==> config.mk <==
export PLATFORM = asap7
export DESIGN_NAME = exec_unit
export DESIGN_NICKNAME = d
export VERILOG_FILES = /design/src/rtl/exec_unit.sv
export SDC_FILE = /design/constraint.sdc
export NUM_CORES = 1
export LEC_CHECK = 0
export BUFFER_PORTS_ARGS = -buffer_cell BUFx2_ASAP7_75t_R
export CORE_ASPECT_RATIO = 0.8
export CORE_MARGIN = 1.2
export CORE_UTILIZATION = 50
export CORNER = BC
export CTS_CLUSTER_SIZE = 24
export DETAILED_ROUTE_END_ITERATION = 10
export PLACE_DENSITY_LB_ADDON = 0.12
export SLEW_MARGIN = 10
export SYNTH_ARGS = -nofsm -noshare
export SYNTH_HDL_FRONTEND = slang
export SYNTH_SLANG_ARGS = --single-unit
==> constraint.sdc <==
# times in ps, capacitances in fF
create_clock -name clk -period 380 [get_ports clk]
set_clock_uncertainty 20 [all_clocks]
set_input_delay 38 -clock clk [delete_from_list [all_inputs] [get_ports clk]]
set_output_delay 38 -clock clk [all_outputs]
set_load 1 [all_outputs]
==> src/rtl/exec_unit.sv <==
// Multi-cycle ALU execute stage: single-cycle arithmetic/logic ops, iterative shifter
// moving SHIFT_STEP bit positions per cycle, valid/ready handshake on both sides.
module exec_unit #(
  parameter int SHIFT_STEP = 1
) (
  input  logic        clk,
  input  logic        rst,
  input  logic        in_valid,
  output logic        in_ready,
  input  logic [3:0]  ALUControl,
  input  logic [31:0] SrcA,
  input  logic [31:0] SrcB,
  output logic        out_valid,
  input  logic        out_ready,
  output logic [31:0] ALUResult,
  output logic        Zero
);

  typedef enum logic [1:0] {IDLE, SHIFT, DONE} state_t;

  localparam logic [5:0] STEP = 6'(SHIFT_STEP);

  localparam logic [1:0] KIND_SLL = 2'd0;
  localparam logic [1:0] KIND_SRL = 2'd1;
  localparam logic [1:0] KIND_SRA = 2'd2;

  state_t      state_reg;
  logic [31:0] work_reg;
  logic [5:0]  rem_reg;
  logic [1:0]  kind_reg;

  logic        accept;
  logic        is_shift;
  logic [4:0]  shamt;
  logic [1:0]  op_kind;
  logic [31:0] op_result;
  logic [5:0]  step_amt;
  logic [5:0]  rem_next;
  logic [31:0] work_next;

  assign shamt    = SrcB[4:0];
  assign in_ready = !rst && ((state_reg == IDLE) || ((state_reg == DONE) && out_ready));
  assign accept   = in_valid && in_ready;

  // Result of an op that completes at the accept edge; shifts only land here when shamt is 0.
  always_comb begin
    op_result = 32'd0;
    is_shift  = 1'b0;
    op_kind   = KIND_SLL;
    case (ALUControl)
      4'b0000: op_result = SrcA + SrcB;
      4'b0001: op_result = SrcA - SrcB;
      4'b0010: op_result = SrcA & SrcB;
      4'b0011: op_result = SrcA | SrcB;
      4'b0100: op_result = ($signed(SrcA) < $signed(SrcB)) ? 32'd1 : 32'd0;
      4'b0101: begin
        op_result = SrcA;
        is_shift  = 1'b1;
        op_kind   = KIND_SLL;
      end
      4'b0110: op_result = (SrcA < SrcB) ? 32'd1 : 32'd0;
      4'b0111: op_result = SrcA ^ SrcB;
      4'b1000: begin
        op_result = SrcA;
        is_shift  = 1'b1;
        op_kind   = KIND_SRL;
      end
      4'b1001: begin
        op_result = SrcA;
        is_shift  = 1'b1;
        op_kind   = KIND_SRA;
      end
      default: op_result = 32'd0;
    endcase
  end

  // One shifter iteration; the final iteration may be shorter than SHIFT_STEP.
  always_comb begin
    step_amt = (rem_reg < STEP) ? rem_reg : STEP;
    rem_next = rem_reg - step_amt;
    case (kind_reg)
      KIND_SRL: work_next = work_reg >> step_amt;
      KIND_SRA: work_next = $signed(work_reg) >>> step_amt;
      default:  work_next = work_reg << step_amt;
    endcase
  end

  always_ff @(posedge clk) begin
    if (rst) begin
      state_reg <= IDLE;
      out_valid <= 1'b0;
      ALUResult <= 32'd0;
      Zero      <= 1'b0;
      work_reg  <= 32'd0;
      rem_reg   <= 6'd0;
      kind_reg  <= KIND_SLL;
    end else if (accept) begin
      if (is_shift && (shamt != 5'd0)) begin
        state_reg <= SHIFT;
        out_valid <= 1'b0;
        work_reg  <= SrcA;
        rem_reg   <= {1'b0, shamt};
        kind_reg  <= op_kind;
      end else begin
        state_reg <= DONE;
        out_valid <= 1'b1;
        ALUResult <= op_result;
        Zero      <= (op_result == 32'd0);
      end
    end else begin
      case (state_reg)
        SHIFT: begin
          work_reg <= work_next;
          rem_reg  <= rem_next;
          if (rem_next == 6'd0) begin
            state_reg <= DONE;
            out_valid <= 1'b1;
            ALUResult <= work_next;
            Zero      <= (work_next == 32'd0);
          end
        end
        DONE: begin
          if (out_ready) begin
            state_reg <= IDLE;
            out_valid <= 1'b0;
          end
        end
        default: state_reg <= IDLE;
      endcase
    end
  end

endmodule

Yosys cells after proc, flatten, opt, wreduce, memory -nomap -nowiden
Index checks and enable logic that the tools add are counted.

Register bits after elaboration: 76. Bits of input ports: 72. Output and inout port bits: 35. Logic and storage cells: 88.

$add $sub $neg: 3. Order comparisons: 3. Equality and inequality tests: 17. Shifts and indexed selects: 3. Mux-type cells: 31. Bitwise gates (word level): 3. Reduce and logical (&&, ||, !) cells: 21.

Operator list (count): 32-bit case mux with 8 select lines (1); 32-bit 2-to-1 mux (7); 32-bit zero test (2); 32-bit < comparator (2); 32-bit case mux with 2 select lines (1); 32-bit adder (1); 32-bit bitwise AND (1); 32-bit bitwise OR (1); 32-bit by 6-bit << shifter with 32-bit output (1); 32-bit by 6-bit >> shifter with 32-bit output (1); 32-bit by 6-bit >>> shifter with 32-bit output (1); 32-bit subtractor (1); 32-bit XOR (1); 6-bit 2-to-1 mux (4); 4-bit by 3-bit equality test with 1-bit output, second input constant (4); 1-bit 2-to-1 mux (11); 4-bit by 2-bit equality test with 1-bit output, second input constant (2); 4-bit equality test, second input constant (2); 2-bit 2-to-1 mux (4); 2-bit case mux with 2 select lines (2); 6-bit zero test (1); 6-bit by 1-bit < comparator with 1-bit output, second input constant (1); 3-bit inequality test, second input constant (2); 2-bit AND reduction (3); other kinds (17) (24).

Logic depth before layout (Yosys ltp)
Gate-level depths: netlist of the first run.

Depth in word-level cells: 8. Depth in mapped cells: 16. Mapped depth without buffers: 15.

Worst setup path before layout of the first run
No wires, ideal clock.

Kind: input to register. Start: input SrcA[0]. End: register Zero. Setup time: 14.2 ps. Data arrival time: 350.4 ps. Slack: -4.6 ps. Stages on the path: 16. Buffers on the path: 1. Cells stage by stage: BUFx3 INVx1 AND2x2 FAx1 AND2x2 AO21x1 XNOR2x2 AO32x1 AOI211x1 AND5x1 AND5x1 AND5x1 AND5x1 AND5x1 NAND2x1 AOI221x1.

Longest elaborated chain between the ends: 6. Elaborated cells between the ends (all ways): 13. Those cells by class: 2 x add/sub; 2 x order compare; 5 x mux; 3 x bitwise; 1 x reduce/logical.

RTL lines: start, declared (RTL line 11) `input logic [31:0] SrcA,`; 32-bit < comparator, on equally long branches (RTL line 55, 61); 1-bit 2-to-1 mux, on equally long branches (RTL line 55, 61); 32-bit case mux with 8 select lines * (RTL line 50) `case (ALUControl)`; 32-bit zero test * (RTL line 108) `Zero <= (op_result == 32'd0);`; 1-bit 2-to-1 mux * (RTL line 98) `if (is_shift && (shamt != 5'd0)) begin`; 1-bit 2-to-1 mux * (RTL line 97) `end else if (accept) begin`; end signal, assigned (RTL line 108); end signal, assigned (RTL line 119) `Zero <= (work_next == 32'd0);`; end, declared (RTL line 16) `output logic Zero`.

Every way passes the cells marked *; elsewhere a longest branch is shown, timed or not. The select of a mux whose other input is x is not followed. A chain may end at the register's enable or synchronous reset.

Final worst setup path of the first run
Start: register rem_reg[3]. End: register Zero.

Longest elaborated chain between the ends: 8. Elaborated cells between the ends (all ways): 14. Those cells by class: 1 x add/sub; 1 x order compare; 3 x shift; 5 x mux; 4 x reduce/logical.

RTL lines: start, declared (RTL line 29) `logic [5:0] rem_reg;`; start signal, assigned (RTL line 102) `rem_reg <= {1'b0, shamt};`; start signal, assigned (RTL line 114) `rem_reg <= rem_next;`; 6-bit by 1-bit < comparator with 1-bit output (RTL line 79) `step_amt = (rem_reg < STEP) ? rem_reg : STEP;`; 6-bit 2-to-1 mux (RTL line 79); 32-bit by 6-bit << shifter with 32-bit output, or another cell as far along (RTL line 84) `default: work_next = work_reg << step_amt;`; 32-bit case mux with 2 select lines (RTL line 81) `case (kind_reg)`; 32-bit zero test (RTL line 119); 1-bit 2-to-1 mux (RTL line 115) `if (rem_next == 6'd0) begin`; 1-bit 2-to-1 mux (RTL line 111) `case (state_reg)`; 1-bit 2-to-1 mux (RTL line 97).

Several ways; a longest one is shown, not always the timed one. The select of a mux whose other input is x is not followed.

==> results_dict.tcl, run 1 <==
set metrics [dict create \
    design_area_um2 194.2 \
    slew_headroom_pct 58.29 \
    syn_to_final_growth_pct 7.107 \
    avgSynthCellArea_um2 0.1074 \
    wl_um 5654 \
    clock_power_share_pct 18.1 \
    p_sw_mw 0.5042 \
    ys_top_cells_by_area "DFFHQNx1, AO21x1, OA211x2, AND2x2, NAND2x1" \
    rows 62 \
    clock_latency_ps 50 \
    finalHoldViolCount 0 \
    path_clk_slew_ps 18 \
    num_vias 17110 \
    fin_crit_ps 344.9 \
    grt_pass1_vias 14330 \
    fillers 2070 \
    rsz0062_at_grt "no" \
    vdd_drop_max_uv 3819 \
    diodes 0 \
    drt-wirelength-per-cell_um 2.954 \
    end_kind "flop" \
    startpoint_type "flop" \
    syn_area_um2 181.3 \
    synthArstFlopShare_pct 0 \
    crit_type "reg -> reg" \
    root_buffer "BUFx4" \
    htreeDepth 3 \
    ant_nets 0 \
    synth_seq_cells 76 \
    fmax_ghz 2.900 \
    reg2reg_depth 12 \
    grt_pass1_wl_um 8279 \
    dpl.cell_count 1896 \
    worst_slack_ps 35.14 \
    slew_violations 0 \
    drt_iter0_drc 498 \
    final_cells 1914 \
    intPower_mw 0.7903 \
    port_buffers 106 \
    post-cts-setup-buffers 0 \
    path_max_fanout 32 \
    hold_slack_ps 3.930 \
    grt_usage_pct 14.16 \
    synth_cell_types 52 \
    yosys.area.top_type "DFFHQNx1" \
    drt-pass1-iter-count 4 \
    dp_hpwl_um 4476 \
    coreArea_um2 355.3 \
    cp.arrival_ps 362 \
    hold_buffers 2 \
    die_x_um 23.69 \
    gp_congestion 0.6521 \
    yosys_warnings 1 \
    status "completed" \
    sw_frac_of_total_pct 38.95 \
    yosys.cell_count.top_type "AO21x1" \
    power_frac_comb_pct 56.5 \
    worstMarginPinSlew_ps 133.5 \
    die-area_um2 460.4 \
    cts_tree "built" \
    ctsResizeCount 0 \
    dp_slack_ps -7.693 \
    die_h_um 19.43 \
    p_leak_nw 139.8 \
    holdPathStages 4 \
    layout-drive-gt1-share_pct 44.30 \
    initial_core_util_pct 51.05 \
    worstHoldPathType "in -> reg" \
    synth_top_area_share_pct 12.22 \
    seq_area_frac_synth_pct 12.22 \
    clock_sinks 76 \
    synth_flop_cell "DFFHQNx1" \
    io-pin-count 107 \
    finalCritPeriodShare_pct 90.75 \
    clockBufferDepth 2 \
    cts_buffers 9 \
    final_util_pct 54.67 \
    nets 1859 \
    grt_max_degree 46 \
    setup_tns_ps 0 \
    synth_nets 1762 \
    dpl_cell_area_um2 192.1 \
    drv_cap 0 \
    p_per_area_nw_per_um2 6666 \
    drc 0 \
    syn_inst 1688 \
    pwr-share-seq_pct 25.4 \
    setup_viol 0 \
    power.total_mw 1.295 \
    worstPathRequired_ps 397 \
    grt-ovfl-total 0 \
    routed_via_density 8.937 \
    ys_top_cells_by_count "AO21x1, INVx1, AND2x2, OA211x2, BUFx2" \
]
worst max-delay path, stage by stage (launching register included):
cell and delay, ps:
DFFHQNx1 47, AND4x1 31, AND2x2 20, NAND2x1 8, BUFx6f 20, OA211x2 34, AO21x1 21, OR4x1 30
OR5x1 33, NOR2x1 11, AND4x2 27, NOR2x1 8, AOI221x1 14
power by group through the flow:
stage,sequential [mW],clock (mW),combinational [mW]
2_1_floorplan,0.338,0,0.590
3_3_place_gp,0.340,0,0.719
3_5_place_dp,0.340,0,0.721
4_1_cts,0.329,0.234,0.723
5_1_grt,0.329,0.244,0.753
6_report,0.329,0.234,0.732
final timing paths:
path | slack, ps | endpoint | start
worst min-delay path | 4 | state_reg[1]$_SDFFE_PP0P_ | out_ready
worst max register to register | 35 | Zero$_SDFFE_PP0P_ | rem_reg[3]$_SDFFE_PP0P_
worst min register to register | 17 | rem_reg[5]$_SDFFE_PP0P_ | rem_reg[5]$_SDFFE_PP0P_
worst max-delay path | 35 | Zero$_SDFFE_PP0P_ | rem_reg[3]$_SDFFE_PP0P_
final cells by class:
class	count	area (µm²)	area share [%]
inverters	157	6.882	3.543
flip-flops and latches	76	22.16	11.41
multi-input cells	1318	140.7	72.44
repair buffers	223	18.92	9.743
well taps	124	3.616	1.862
clock buffers	14	1.808	0.9308
clock inverters	2	0.1458	0.07506
routing by layer:
metal,vias to the layer above,wire (µm),GRT usage [%]
M1,6200,-,-
M2,9263,2145,36.59
M3,1524,2531,26.19
M4,115,878,4.390
M5,4,98,1.701
M6,0,0,0
M7,-,0,0
cells in the final DEF (no fill, tap or decap), types with 59 or more instances in the layout:
cell type  instances
NAND2x1          104
DFFHQNx1          76
OA211x2          118
AND2x2           147
OR3x1             59
INVx1            156
BUFx3             98
OA21x2            85
AND3x1            87
BUFx2            109
AO21x1           212
NOR2x1            83
cells by family after synthesis:
logic type	Yosys count	share of synthesized area, %
AOI/OAI and AO/OA	583	36.38
xor gates and xnor gates	85	7.566
buffers and inverters	294	10.19
adders and majority gates	37	2.758
and+or+nand+nor	613	30.88
DFF	76	12.22
(Power assumes the default switching activity.)
==> run 2, diff against run 1 <==
--- a/config.mk
+++ b/config.mk
@@ -6,9 +6,11 @@
 export NUM_CORES = 1
 export LEC_CHECK = 0
 export BUFFER_PORTS_ARGS = -buffer_cell BUFx2_ASAP7_75t_R
+export CELL_PAD_IN_SITES_DETAIL_PLACEMENT = 0
+export CELL_PAD_IN_SITES_GLOBAL_PLACEMENT = 2
 export CORE_ASPECT_RATIO = 0.8
 export CORE_MARGIN = 1.2
-export CORE_UTILIZATION = 50
+export CORE_UTILIZATION = 35
 export CORNER = BC
 export CTS_CLUSTER_SIZE = 24
 export DETAILED_ROUTE_END_ITERATION = 10
==> run 2 against run 1 <==
Maximum frequency is 3.5% lower. Utilization is 15 points lower. Via count hardly changed. First-iteration DRC count is 14% lower. Combinational power is 3.8% higher. Cell count is 4.9% higher.
==> results_dict.tcl, run 2 (same netlist as run 1, synthesis figures left out) <==
set metrics [dict create \
    drv_cap 0 \
    grt_pass1_vias 14480 \
    diodes 0 \
    gp_congestion 0.6341 \
    grt_max_degree 49 \
    grt_pass1_wl_um 9229 \
    grt-ovfl-total 0 \
    io-pin-count 107 \
    port_buffers 106 \
    path_common_cell "AND5x1" \
    clock_sinks 76 \
    p_per_area_nw_per_um2 7094 \
    drt_iter0_drc 429 \
    routed_via_density 8.512 \
    finalCritPeriodShare_pct 94.05 \
    final_common_cell "AO21x1" \
    grt_usage_pct 12.04 \
    fillers 2764 \
    worstMarginPinSlew_ps 146.6 \
    fin_crit_ps 357.4 \
    crit_type "in -> reg" \
    syn_to_final_growth_pct 10.41 \
    htreeDepth 3 \
    drc 0 \
    vdd_drop_max_uv 2625 \
    die_x_um 27.85 \
    die-area_um2 633.8 \
    post-cts-setup-buffers 0 \
    slew_violations 0 \
    dp_hpwl_um 5263 \
    worstPathRequired_ps 388 \
    layout-drive-gt1-share_pct 45.28 \
    setup_viol 0 \
    path_max_fanout 4 \
    startpoint_type "input port" \
    nets 1891 \
    cts_tree "built" \
    finalHoldViolCount 0 \
    cp.arrival_ps 366 \
    cts_buffers 9 \
    path_clk_slew_ps 13 \
    end_kind "flop" \
    slew_headroom_pct 54.18 \
    drt-wirelength-per-cell_um 3.268 \
    status "completed" \
    ant_nets 0 \
    drt-pass1-iter-count 4 \
    wl_um 6562 \
    clock_latency_ps 43 \
    path_cells "BUFx2, INVx2, AND2x2, FAx1, INVx1, MAJx2, AOI211x1, AOI211x1, XNOR2x1, OA211x2, AND4x1, AND5x1, AND5x1, AND5x1, NAND2x1, AOI221x1" \
    die_h_um 22.76 \
    slowest_delay_ps 32 \
    final_util_pct 39.49 \
    worstHoldPathType "in -> reg" \
    setup_tns_ps 0 \
    root_buffer "BUFx8" \
    final_cell_mix "AO21x1, INVx1, AND2x2" \
    rows 74 \
    num_vias 17090 \
    coreArea_um2 507.1 \
    cp_slowest_cell "AND5x1" \
    rsz0062_at_grt "no" \
    clockBufferDepth 2 \
    fmax_ghz 2.798 \
    p_leak_nw 144.1 \
    initial_core_util_pct 35.76 \
]
==> run 2: metrics by stage <==
step / cell area, µm² / power (mW) / std cells / hold WS, ps / setup slack (ps)
2_1_floorplan: 181.4 / 0.9278 / 1688 / 15.46 / 1.159
3_3_place_gp: 197.1 / 1.093 / 1991 / 16.79 / -12.43
3_5_place_dp: 197.1 / 1.092 / 1991 / 17.02 / -13.18
4_1_cts: 200.2 / 1.417 / 2008 / 5.023 / 27.71
5_1_grt: 200.2 / 1.457 / 2008 / 6.457 / 16.78
6_report: 200.2 / 1.421 / 2008 / 8.173 / 22.62
==> run 2: power by group <==
group	internal (mW)	leakage (nW)	switching, mW	total (mW)
sequential	0.323	12.5	0.00794	0.331
clock	0.205	2.76	0.125	0.330
combinational	0.361	129	0.398	0.760
==> run 2: area by class of cell <==
type	count	area [µm²]	share of cell area [%]
multi-input cells	1318	140.7	70.27
flip-flops and latches	76	22.16	11.07
repair buffers	255	22.03	11.00
inverters	157	6.882	3.437
well taps	186	5.424	2.709
clock buffers	14	2.829	1.413
clock inverters	2	0.2041	0.1019
==> run 2: layer usage <==
metal / routed length [µm] / vias up / global-route usage, %
M7: 0 / - / 0
M6: 0 / 0 / 0
M5: 92 / 0 / 1.164
M4: 674 / 90 / 3.478
M3: 2905 / 1202 / 22.52
M2: 2889 / 9541 / 31.27
M1: - / 6260 / -
==> run 2: timing repair <==
item	CTS	global route
hold endpoints to repair	1	0
hold buffers	1	0
resized for setup	0	0
==> run 2: final timing paths <==
kind,to,depth (start not counted),startpoint,slack (ps)
max reg2reg,Zero$_SDFFE_PP0P_,12,rem_reg[3]$_SDFFE_PP0P_,33
min,state_reg[1]$_SDFFE_PP0P_,4,out_ready,8
min reg2reg,rem_reg[5]$_SDFFE_PP0P_,1,rem_reg[5]$_SDFFE_PP0P_,17
max,Zero$_SDFFE_PP0P_,16,SrcA[0],23
==> run 2: worst max-delay path: cells and delay by family <==
kind	cells	cell delay, ps
and+or+nand+nor	6	139
adders and majority gates	2	41
AOI/OAI and AO/OA	4	91
buffers and inverters	3	31
xor gates and xnor gates	1	20
